<file path="config.mk">
export PLATFORM = asap7
export DESIGN_NAME = byte_reorder_stream
export DESIGN_NICKNAME = d
export VERILOG_FILES = /design/src/rtl/byte_reorder_stream.sv
export SDC_FILE = /design/constraint.sdc
export NUM_CORES = 1
export LEC_CHECK = 0
export ABC_AREA = 1
export CAP_MARGIN = 20
export CELL_PAD_IN_SITES_DETAIL_PLACEMENT = 0
export CELL_PAD_IN_SITES_GLOBAL_PLACEMENT = 1
export CORE_ASPECT_RATIO = 1.2
export CORE_MARGIN = 1
export CORE_UTILIZATION = 42
export CORNER = BC
export DETAILED_ROUTE_END_ITERATION = 8
export DONT_BUFFER_PORTS = 1
export PLACE_DENSITY = 0.81
export SLEW_MARGIN = 20
export SYNTH_ARGS = -nofsm -noshare
export SYNTH_HDL_FRONTEND = slang
export SYNTH_SLANG_ARGS = --single-unit
</file>
<file path="constraint.sdc">
# times in ps, capacitances in fF
create_clock -name clk -period 280 [get_ports clk]
set_clock_uncertainty 15 [all_clocks]
set_input_delay 28 -clock clk [delete_from_list [all_inputs] [get_ports clk]]
set_output_delay 28 -clock clk [all_outputs]
set_load 5 [all_outputs]
</file>
<file path="src/rtl/byte_reorder_stream.sv">
// Streaming byte/bit reorder stage: per-packet mode lock, output register plus
// one-entry skid buffer, and a saturating accepted-beat counter.
module byte_reorder_stream #(
  parameter int NBYTES = 4,
  parameter int CNT_W  = 16
) (
  input  logic                clk,
  input  logic                rst_n,
  input  logic [1:0]          mode_i,
  input  logic                in_valid,
  output logic                in_ready,
  input  logic [8*NBYTES-1:0] in_data,
  input  logic                in_last,
  output logic                out_valid,
  input  logic                out_ready,
  output logic [8*NBYTES-1:0] out_data,
  output logic                out_last,
  output logic [1:0]          out_mode,
  input  logic                clr_count,
  output logic [CNT_W-1:0]    word_count
);
  localparam int W = 8 * NBYTES;
  localparam logic [CNT_W-1:0] CNT_ONE = CNT_W'(1);
  localparam logic [CNT_W-1:0] CNT_MAX = {CNT_W{1'b1}};

  typedef enum logic [0:0] {IDLE = 1'b0, IN_PKT = 1'b1} state_t;

  function automatic logic [W-1:0] reorder(input logic [W-1:0] d, input logic [1:0] m);
    logic [W-1:0] r;
    r = d;
    case (m)
      2'd0: r = d;
      2'd1: for (int k = 0; k < NBYTES; k++) r[8*k +: 8] = d[8*(NBYTES-1-k) +: 8];
      2'd2: for (int k = 0; k < NBYTES; k++) r[8*k +: 8] = d[8*(k ^ 1) +: 8];
      2'd3: for (int k = 0; k < NBYTES; k++)
              for (int b = 0; b < 8; b++) r[8*k + b] = d[8*k + 7 - b];
      default: r = d;
    endcase
    return r;
  endfunction

  state_t           state_r;
  logic [1:0]       pkt_mode_r;
  logic             in_ready_r;
  logic             out_valid_r, out_last_r, skid_valid_r, skid_last_r;
  logic [W-1:0]     out_data_r, skid_data_r;
  logic [1:0]       out_mode_r, skid_mode_r;
  logic [CNT_W-1:0] word_count_r;

  logic             accept_s, xfer_s;
  logic [1:0]       eff_mode_s;
  logic [W-1:0]     beat_data_s;

  // Handshake decode and transform of the incoming beat under the effective mode
  always_comb begin
    accept_s = in_valid && in_ready_r;
    xfer_s   = out_valid_r && out_ready;
    if (state_r == IN_PKT) begin
      eff_mode_s = pkt_mode_r;
    end else begin
      eff_mode_s = mode_i;
    end
    beat_data_s = reorder(in_data, eff_mode_s);
  end

  // Output register and skid; in_ready is the registered inverse of skid occupancy
  always_ff @(posedge clk or negedge rst_n) begin
    if (!rst_n) begin
      out_valid_r  <= 1'b0;
      out_data_r   <= '0;
      out_last_r   <= 1'b0;
      out_mode_r   <= 2'd0;
      skid_valid_r <= 1'b0;
      skid_data_r  <= '0;
      skid_last_r  <= 1'b0;
      skid_mode_r  <= 2'd0;
      in_ready_r   <= 1'b1;
    end else if (!out_valid_r || xfer_s) begin
      if (skid_valid_r) begin
        out_valid_r  <= 1'b1;
        out_data_r   <= skid_data_r;
        out_last_r   <= skid_last_r;
        out_mode_r   <= skid_mode_r;
        skid_valid_r <= 1'b0;
        in_ready_r   <= 1'b1;
      end else if (accept_s) begin
        out_valid_r <= 1'b1;
        out_data_r  <= beat_data_s;
        out_last_r  <= in_last;
        out_mode_r  <= eff_mode_s;
      end else begin
        out_valid_r <= 1'b0;
      end
    end else if (accept_s) begin
      // Output is stalled: park the new beat so the held output stays stable
      skid_valid_r <= 1'b1;
      skid_data_r  <= beat_data_s;
      skid_last_r  <= in_last;
      skid_mode_r  <= eff_mode_s;
      in_ready_r   <= 1'b0;
    end
  end

  // Packet FSM: lock the mode on the first beat of each packet
  always_ff @(posedge clk or negedge rst_n) begin
    if (!rst_n) begin
      state_r    <= IDLE;
      pkt_mode_r <= 2'd0;
    end else begin
      case (state_r)
        IDLE: begin
          if (accept_s) begin
            pkt_mode_r <= mode_i;
            if (!in_last) state_r <= IN_PKT;
          end
        end
        IN_PKT: begin
          if (accept_s && in_last) state_r <= IDLE;
        end
        default: state_r <= IDLE;
      endcase
    end
  end

  // Saturating accepted-beat counter with synchronous clear
  always_ff @(posedge clk or negedge rst_n) begin
    if (!rst_n) begin
      word_count_r <= '0;
    end else if (clr_count) begin
      word_count_r <= accept_s ? CNT_ONE : '0;
    end else if (accept_s && (word_count_r != CNT_MAX)) begin
      word_count_r <= word_count_r + CNT_ONE;
    end
  end

  assign in_ready   = in_ready_r;
  assign out_valid  = out_valid_r;
  assign out_data   = out_data_r;
  assign out_last   = out_last_r;
  assign out_mode   = out_mode_r;
  assign word_count = word_count_r;

endmodule
</file>
==> results of run 1 <==
power breakdown:
part / internal (uW) / total [uW] / switching [uW]
Combinational: 656 / 1750 / 1100
Clock: 162 / 326 / 164
Sequential: 769 / 926 / 157
Total: 1590 / 3000 / 1420
registers in the layout, summed over array words and instances (netlist names):
name,cells
in_ready,1
out_data,32
out_last,1
out_mode,2
out_valid,1
pkt_mode_r,2
skid_data_r,32
skid_last_r,1
skid_mode_r,2
skid_valid_r,1
state_r,1
word_count,16
per-stage QoR:
stage	hold slack, ps	total power [uW]	cells
floorplan	-12.8	2470	718
global placement	3.98	2560	811
detailed placement	3.97	2580	811
CTS	0.265	3010	917
global route	0.109	3110	920
finish	1.88	3000	920
cells by family (layout without fill, tap and decap cells):
group	Yosys count	count (layout)	share of synthesized area [%]
compound gates	260	260	35.5
other cells	1	92	0.0502
buf+inv	133	219	8.91
xor+xnor	2	2	0.368
simple gates	139	139	15.1
flops	92	92	40.1
repair_timing:
item / in CTS / in global routing
hold buffers: 90 / 2
hold endpoints to repair: 179 / 2
endpoints found under the setup margin: 0 / 17
setup buffers: 0 / 1
layer usage:
| metal | part of all wire, % | GRT usage, % |
|---|---|---|
| M4 | 8.0 | 2.02 |
| M2 | 36 | 19.5 |
| M3 | 53 | 19.1 |
| M5 | 3.2 | 2.66 |
| M6 | 0 | 0 |
| M7 | 0 | 0 |
cells in the final DEF, fill, tap and decap left out:
cell / instances
AND2x4: 1
AO21x1: 22
DFFASRHQNx1: 92
XOR2x2: 2
AO31x2: 1
INVx1: 96
INVx2: 1
AND2x2: 39
NAND3x1: 5
OR4x1: 2
AND3x1: 3
BUFx2: 93
TIEHIx1: 92
BUFx8: 5
INVx4: 1
BUFx12: 1
OAI21x1: 105
INVx8: 1
NOR2x1: 40
OA21x2: 33
AOI21x1: 43
NAND2x2: 2
NOR2x2: 7
OAI22x1: 55
OR2x2: 1
BUFx6f: 7
NOR3x1: 1
BUFx4: 9
OA211x2: 1
BUFx3: 5
NAND2x1: 38
final timing paths:
path | start | to | slack (ps) | cells past startpoint
min | in_data[3] | out_data[11] | 2 | 5
max | state_r | skid_data_r[2] | 3 | 9
max in group asynchronous | rst_n | word_count[3] | 167 | 5
min reg2reg | skid_data_r[11] | skid_data_r[11] | 23 | 1
max reg2reg | state_r | skid_data_r[2] | 3 | 9
min in group asynchronous | rst_n | in_ready | 5 | 5
worst max-delay path, delay by kind of cell (launching register included):
family,cells,cell delay (ps)
AO/OA/AOI/OAI,4,67
AND/OR/NAND/NOR,2,45
buffers and inverters,3,55
flip-flops,1,61
final cells by class:
| cell class | instances | area, um2 |
|---|---|---|
| inverter | 99 | 4.49 |
| tie | 92 | 4.02 |
| timing repair buffer | 104 | 8.37 |
| tap | 116 | 3.38 |
| clock buffer | 16 | 1.90 |
| sequential | 92 | 34.9 |
| multi-input combinational | 401 | 44.5 |
| fill | 1054 | 103 |
==> flow_metrics.env, run 1 <==
export IMPL_status="completed"
export IMPL_die_area_um2=269
export IMPL_final_nets=839
export IMPL_drive_gt1_share_pct=26.1
export IMPL_io_buffer_count=0
export IMPL_cts_buffers=9
export IMPL_globalRoute_totalOverflow=0
export IMPL_ys_async_sr_fraction_pct=100
export IMPL_slew_limit_headroom_pct=36.7
export IMPL_grt_pass1_vias=6128
export IMPL_slew_violations=0
export IMPL_cp_end_kind="flop"
export IMPL_critPathMaxFanout=27
export IMPL_placementRows=58
export IMPL_peakVddDrop_mv=8.11
export IMPL_drc=0
export IMPL_cpMostUsedCell="OAI21x1"
export IMPL_leakagePower_uw=0.0466
export IMPL_drt_m2_wl_um=686
export IMPL_hold_viol=0
export IMPL_io_pins=93
export IMPL_synth_seq_cells=92
export IMPL_fp_dieW_um=15.1
export IMPL_start_util_pct=42.5
export IMPL_yosys_cell_count_top_type="OAI21x1"
export IMPL_ctsHtreeMaxLevel=3
export IMPL_period_minus_slack_ps=277
export IMPL_m4_length_um=154
export IMPL_final_core_util_pct=49.6
export IMPL_cp_start_kind="flop"
export IMPL_viasPerCell=6.87
export IMPL_syn_to_final_growth_pct=16.6
export IMPL_diodes=0
export IMPL_place_ws_ps=18.1
export IMPL_setup_viol=0
export IMPL_dr_first_iter_drc_count=143
export IMPL_cts_path_max_buffers=2
export IMPL_grt_pass1_wl_mm=3.10
export IMPL_dr_total_vias=6324
export IMPL_synth_seq_area_share_pct=40.1
export IMPL_synthFlopType="DFFASRHQNx1"
export IMPL_die_h_um=17.8
export IMPL_post_drt_wl_per_cell_um=2.09
export IMPL_place_area_um2=92.6
export IMPL_p_per_area_mw_per_mm2=29600
export IMPL_cts_sinks=92
export IMPL_cp_slowest_stage_delay_ps=61
export IMPL_hp_class="in -> reg"
export IMPL_avgSynthCellArea_um2=0.139
export IMPL_worstSkewPairLatency_ps=49
export IMPL_drt_wl_total_mm=1.93
export IMPL_ant_nets=0
export IMPL_synth_top_cell_area_share_pct=40.1
export IMPL_grt_max_degree=92
export IMPL_worstPathCellList="NAND2x1 -> OAI21x1 -> NOR2x1 -> INVx4 -> OAI22x1 -> BUFx2 -> OAI21x1 -> OAI21x1 -> BUFx2"
export IMPL_grtUsageTotal_pct=8.91
export IMPL_hpwl_mm=1.35
export IMPL_synth_warnings=1
export IMPL_gp_congestion=0.569
export IMPL_ys_top_cells_by_count="105 x OAI21x1, 96 x INVx1, 92 x DFFASRHQNx1"
export IMPL_synth_top_area_cell="DFFASRHQNx1"
export IMPL_final_cell_area_um2=101
export IMPL_cpMaxStageDelayCell="DFFASRHQNx1"
export IMPL_post_route_period_util_pct=98.8
export IMPL_cap_violations=0
export IMPL_wl_m3_mm=1.02
export IMPL_setup_slack_ps=3.33
export IMPL_core_area_um2=205
export IMPL_clockRootBuffer="BUFx4"
export IMPL_rsz0062_at_grt="no"
export IMPL_cts_tree="done"
export IMPL_required_ps=301
export IMPL_synth_cells=627
export IMPL_worst_pin_slew_ps=203
export IMPL_max_freq_mhz=3610
export IMPL_clkTransAtPathRegs_ps=20
export IMPL_cp_arrival_ps=298
export IMPL_dr_pass1_iters=4
export IMPL_ys_types=29
export IMPL_synthTopCellsByArea="DFFASRHQNx1 40%, OAI21x1 14%, OAI22x1 9.2%"
export IMPL_crit_type="reg -> reg"
export IMPL_syn_area_um2=87.1
export IMPL_setup_tns_ps=0
(Power assumes the default switching activity.)
==> run 2: changes to the inputs <==
clock period = 325 ps   (was 280 ps; I/O delays follow)
==> run 2 against run 1 <==
Largest power group unchanged; sequential cell count did not move; maximum frequency decreased by 8.7%; combinational power shrank 16%; final cell count is 1.3% lower; clock power decreased by 15%.
==> flow_metrics.env, run 2 (synthesized netlist as in run 1, its figures left out) <==
export IMPL_grt_max_degree=60
export IMPL_ant_nets=0
export IMPL_setup_tns_ps=0
export IMPL_place_ws_ps=47.6
export IMPL_r2r_end="skid_data_r[10]"
export IMPL_timing_reg2reg_setup_slack_ps=22
export IMPL_cts_path_max_buffers=2
export IMPL_final_common_cell="OAI21x1"
export IMPL_leakagePower_uw=0.0457
export IMPL_drc=0
export IMPL_setup_slack_ps=22.1
export IMPL_core_area_um2=205
export IMPL_final_nets=827
export IMPL_gp_congestion=0.566
export IMPL_io_buffer_count=0
export IMPL_worstReg2RegStart="state_r"
export IMPL_dr_first_iter_drc_count=153
export IMPL_cp_start_kind="flop"
export IMPL_drt_wl_total_mm=1.88
export IMPL_worst_pin_slew_ps=183
export IMPL_cts_tree="done"
export IMPL_cts_post_setup_buffers_inserted=0
export IMPL_clockRootBuffer="BUFx4"
export IMPL_placementRows=58
export IMPL_diodes=0
export IMPL_placed_cells_incl_taps=808
export IMPL_hpwl_mm=1.32
export IMPL_ctsHtreeMaxLevel=3
export IMPL_slew_limit_headroom_pct=42.8
export IMPL_cts_sinks=92
export IMPL_status="completed"
export IMPL_post_route_period_util_pct=93.2
export IMPL_die_h_um=17.8
export IMPL_cp_arrival_ps=324
export IMPL_min_path_cells=4
export IMPL_peakVddDrop_mv=6.45
export IMPL_min_to="out_last"
export IMPL_grt_pass1_wl_mm=3.00
export IMPL_fp_dieW_um=15.1
export IMPL_io_pins=93
export IMPL_crit_type="reg -> reg"
export IMPL_globalRoute_totalOverflow=0
export IMPL_viasPerCell=6.86
export IMPL_cts_buffers=9
export IMPL_instances_no_fill=908
export IMPL_post_drt_wl_per_cell_um=2.07
export IMPL_hp_class="in -> reg"
export IMPL_ff2ff_path_depth=10
export IMPL_rsz0062_at_grt="no"
export IMPL_grtUsageTotal_pct=8.63
export IMPL_cap_violations=0
export IMPL_start_util_pct=42.5
export IMPL_hold_viol=0
export IMPL_worstSkewPairLatency_ps=50
export IMPL_dr_total_vias=6233
export IMPL_required_ps=346
export IMPL_clkTransAtPathRegs_ps=22
export IMPL_min_delay_start="in_last"
export IMPL_slew_violations=0
export IMPL_setup_viol=0
export IMPL_final_cell_mix="105 x OAI21x1, 96 x INVx1, 92 x DFFASRHQNx1, 92 x TIEHIx1, 84 x BUFx2"
export IMPL_max_freq_mhz=3300
export IMPL_cp_end_kind="flop"
export IMPL_die_area_um2=269
export IMPL_period_minus_slack_ps=303
export IMPL_p_per_area_mw_per_mm2=25400
export IMPL_dr_pass1_iters=4
export IMPL_critPathMaxFanout=20
export IMPL_drive_gt1_share_pct=25.0
export IMPL_syn_to_final_growth_pct=15.1
export IMPL_grt_pass1_vias=5883
-- run 2: routing by layer --
layer | GRT usage (%) | share of wire [%] | vias up | wire (um)
M7 | 0 | 0 | - | 0
M6 | 0 | 0 | 0 | 0
M1 | - | - | 2308 | -
M4 | 2.76 | 9.2 | 62 | 173
M2 | 18.5 | 35 | 3484 | 656
M3 | 18.5 | 53 | 379 | 991
M5 | 2.19 | 2.9 | 0 | 54
-- run 2: cell type report --
type,count,area (um2)
Clock buffer,12,1.46
Clock inverter,4,0.365
Fill cell,1047,104
Inverter,99,4.48
Multi-Input combinational cell,401,44.5
Sequential cell,92,34.9
Tap cell,116,3.38
Tie cell,92,4.02
Timing Repair Buffer,92,7.16
-- run 2: how the worst max path moves through the flow --
stage,startpoint,cells after the start,end,slack (ps)
2_1_floorplan,word_count[0],8,word_count[11],103
3_3_place_gp,state_r,8,out_data[5],52
3_5_place_dp,state_r,8,out_data[30],48
4_1_cts,state_r,10,skid_data_r[10],26
5_1_grt,state_r,10,skid_data_r[10],14
6_report,state_r,10,skid_data_r[10],22
-- run 2: report_power, final --
part	switching [uW]	internal (uW)	leakage, uW
registers	138	662	0.0106
clock network	157	120	0.00146
logic	929	538	0.0337
total	1220	1320	0.0457
-- run 2: critical path, stage by stage, from the launching register on --
cell	delay, ps
DFFASRHQNx1	73
NAND2x1	27
INVx1	14
NOR2x2	19
NAND2x1	37
BUFx6f	33
OAI22x1	14
BUFx2	19
OAI21x1	7
BUFx2	17
OAI21x1	5
-- run 2: stage by stage --
stage	utilization (%)	hold slack [ps]	instance area, um2	total power, uW
after floorplan	-	-8.29	91.1	2130
after global placement	45.0	8.47	92.1	2190
after detailed placement	45.0	8.52	92.1	2200
after CTS	49.0	2.03	100	2550
after global routing	49.0	1.72	100	2630
final	49.0	3.48	100	2540
-- run 2: what timing repair did --
item	4_1_cts	5_1_grt
endpoints found under the setup margin	0	0
hold endpoints to repair	176	0
hold buffers	84	0
==> run 3: changes to the inputs <==
CORE_MARGIN = unset   (was 1)
clock period = 300 ps   (was 325 ps; I/O delays follow)
==> run 3 against run 2 <==
Core utilization increased by 0.32 points; register-to-register slack got worse by 14 ps; combinational power up 9.5%; largest power group unchanged; global-route usage shrank 0.096 points; cell area grew 0.65%; sequential share of layout area shrank 0.23 points; setup slack got worse by 14 ps; clock power is 5% higher; hold slack got worse by 0.81 ps; non-clock buffer count increased by 7; final cell count is 0.77% higher.
==> flow_metrics.env, run 3 (synthesized netlist as in run 1, its figures left out) <==
export IMPL_cts_buffers=9
export IMPL_cp_end_kind="flop"
export IMPL_worstPathCellList="BUFx3 -> NOR2x1 -> NOR2x2 -> NAND2x1 -> BUFx6f -> OAI22x1 -> BUFx2 -> OAI21x1 -> BUFx2 -> OAI21x1"
export IMPL_hp_class="in -> reg"
export IMPL_io_buffer_count=0
export IMPL_ctsHoldBuffers=90
export IMPL_grt_max_degree=81
export IMPL_ctsHtreeMaxLevel=3
export IMPL_fp_dieW_um=15.1
export IMPL_cts_tree="done"
export IMPL_cts_sinks=92
export IMPL_status="completed"
export IMPL_cap_violations=0
export IMPL_worstSkewPairLatency_ps=49
export IMPL_p_per_area_mw_per_mm2=27400
export IMPL_clkTransAtPathRegs_ps=21
export IMPL_ant_nets=0
export IMPL_hold_viol=0
export IMPL_instances_no_fill=915
export IMPL_cp_depth=10
export IMPL_final_cell_mix="105 x OAI21x1, 96 x INVx1, 92 x DFFASRHQNx1, 92 x TIEHIx1, 89 x BUFx2"
export IMPL_grtUsageTotal_pct=8.54
export IMPL_max_freq_mhz=3430
export IMPL_peakVddDrop_mv=5.98
export IMPL_drive_gt1_share_pct=25.7
export IMPL_hpwl_mm=1.30
export IMPL_cp_num_buf_inv=4
export IMPL_dr_first_iter_drc_count=151
export IMPL_cpLargestDelayFamily="buffers and inverters"
export IMPL_cp_start_kind="flop"
export IMPL_leakagePower_uw=0.0463
export IMPL_crit_type="reg -> reg"
export IMPL_slew_limit_headroom_pct=40.8
export IMPL_placementRows=58
export IMPL_cts_path_max_buffers=2
export IMPL_m4_length_um=157
export IMPL_post_route_period_util_pct=97.2
export IMPL_diodes=0
export IMPL_gp_congestion=0.556
export IMPL_post_drt_wl_per_cell_um=2.03
export IMPL_die_area_um2=269
export IMPL_min_path_cells=4
export IMPL_final_nets=834
export IMPL_die_h_um=17.8
export IMPL_dr_total_vias=6219
export IMPL_drt_m2_wl_um=647
export IMPL_syn_to_final_growth_pct=15.8
export IMPL_required_ps=329
export IMPL_rsz0062_at_grt="no"
export IMPL_ff2ff_path_depth=10
export IMPL_setup_viol=0
export IMPL_grt_pass1_vias=5874
export IMPL_setup_tns_ps=0
export IMPL_drc=0
export IMPL_start_util_pct=42.5
export IMPL_drt_wl_total_mm=1.86
export IMPL_slew_violations=0
export IMPL_globalRoute_totalOverflow=0
export IMPL_wl_m3_um=990
export IMPL_cp_arrival_ps=321
export IMPL_clockRootBuffer="BUFx4"
export IMPL_critPathMaxFanout=20
export IMPL_worst_pin_slew_ps=189
export IMPL_period_minus_slack_ps=292
export IMPL_cp_slowest_stage_delay_ps=65
export IMPL_nFillCells=1027
export IMPL_viasPerCell=6.80
export IMPL_cpMaxStageDelayCell="DFFASRHQNx1"
export IMPL_core_area_um2=205
export IMPL_dr_pass1_iters=4
export IMPL_cts_post_setup_buffers_inserted=0
export IMPL_final_common_cell="OAI21x1"
export IMPL_placed_cells_incl_taps=809
export IMPL_io_pins=93
export IMPL_grt_pass1_wl_mm=2.98
==> run 3: cell count changes in the layout (fill, tap and decap cells not counted) <==
cell / before / now
BUFx12: 2 / 1
INVx5: 2 / 0
INVx3: 2 / 4
BUFx6f: 4 / 5
BUFx8: 1 / 4
INVx4: 1 / 0
BUFx2: 84 / 89
==> run 3: layout make-up <==
type	count	area, um2	share of cell area, %
tap	116	3.38	3.35
tie	92	4.02	3.99
clock inverter	3	0.219	0.217
timing repair buffer	99	7.84	7.78
clock buffer	13	1.57	1.56
inverter	99	4.48	4.44
sequential	92	34.9	34.6
multi-input combinational	401	44.5	44.1
==> run 3: power by group <==
part,total [uW],switching (uW),internal [uW]
clock,293,159,134
sequential,862,145,717
combinational,1610,1010,600
==> run 3: final timing paths <==
path	startpoint	slack [ps]	endpoint
max in group asynchronous	rst_n	213	skid_last_r
setup reg to reg	state_r	8	skid_data_r[5]
setup / recovery	state_r	8	skid_data_r[5]
min in group asynchronous	rst_n	20	out_data[2]
hold reg to reg	skid_data_r[15]	23	skid_data_r[15]
hold / removal	in_last	3	out_last
==> run 3: metrics by stage <==
stage | setup slack (ps) | hold WS, ps | power [uW] | area [um2] | utilization, %
final | 8.29 | 2.67 | 2760 | 101 | 49.3
after CTS | 13.1 | 0.497 | 2770 | 101 | 49.3
after global routing | 0.901 | 0.643 | 2860 | 101 | 49.3
after floorplan | 78.0 | -10.8 | 2300 | 91.1 | -
after global placement | 38.5 | 6.18 | 2380 | 92.3 | 45.1
after detailed placement | 34.2 | 6.18 | 2390 | 92.3 | 45.1
==> run 3: layer usage <==
metal	track usage (%)	share of wire, %	vias up
M2	18.5	35	3512
M7	0	0	-
M6	0	0	0
M5	2.58	3.2	0
M1	-	-	2322
M3	18.3	53	330
M4	2.10	8.5	55
==> run 3: tightest hold or removal path, delay by kind of cell <==
kind                   cells  cell delay, ps
buffers and inverters      2              23
AO/OA/AOI/OAI              2              26
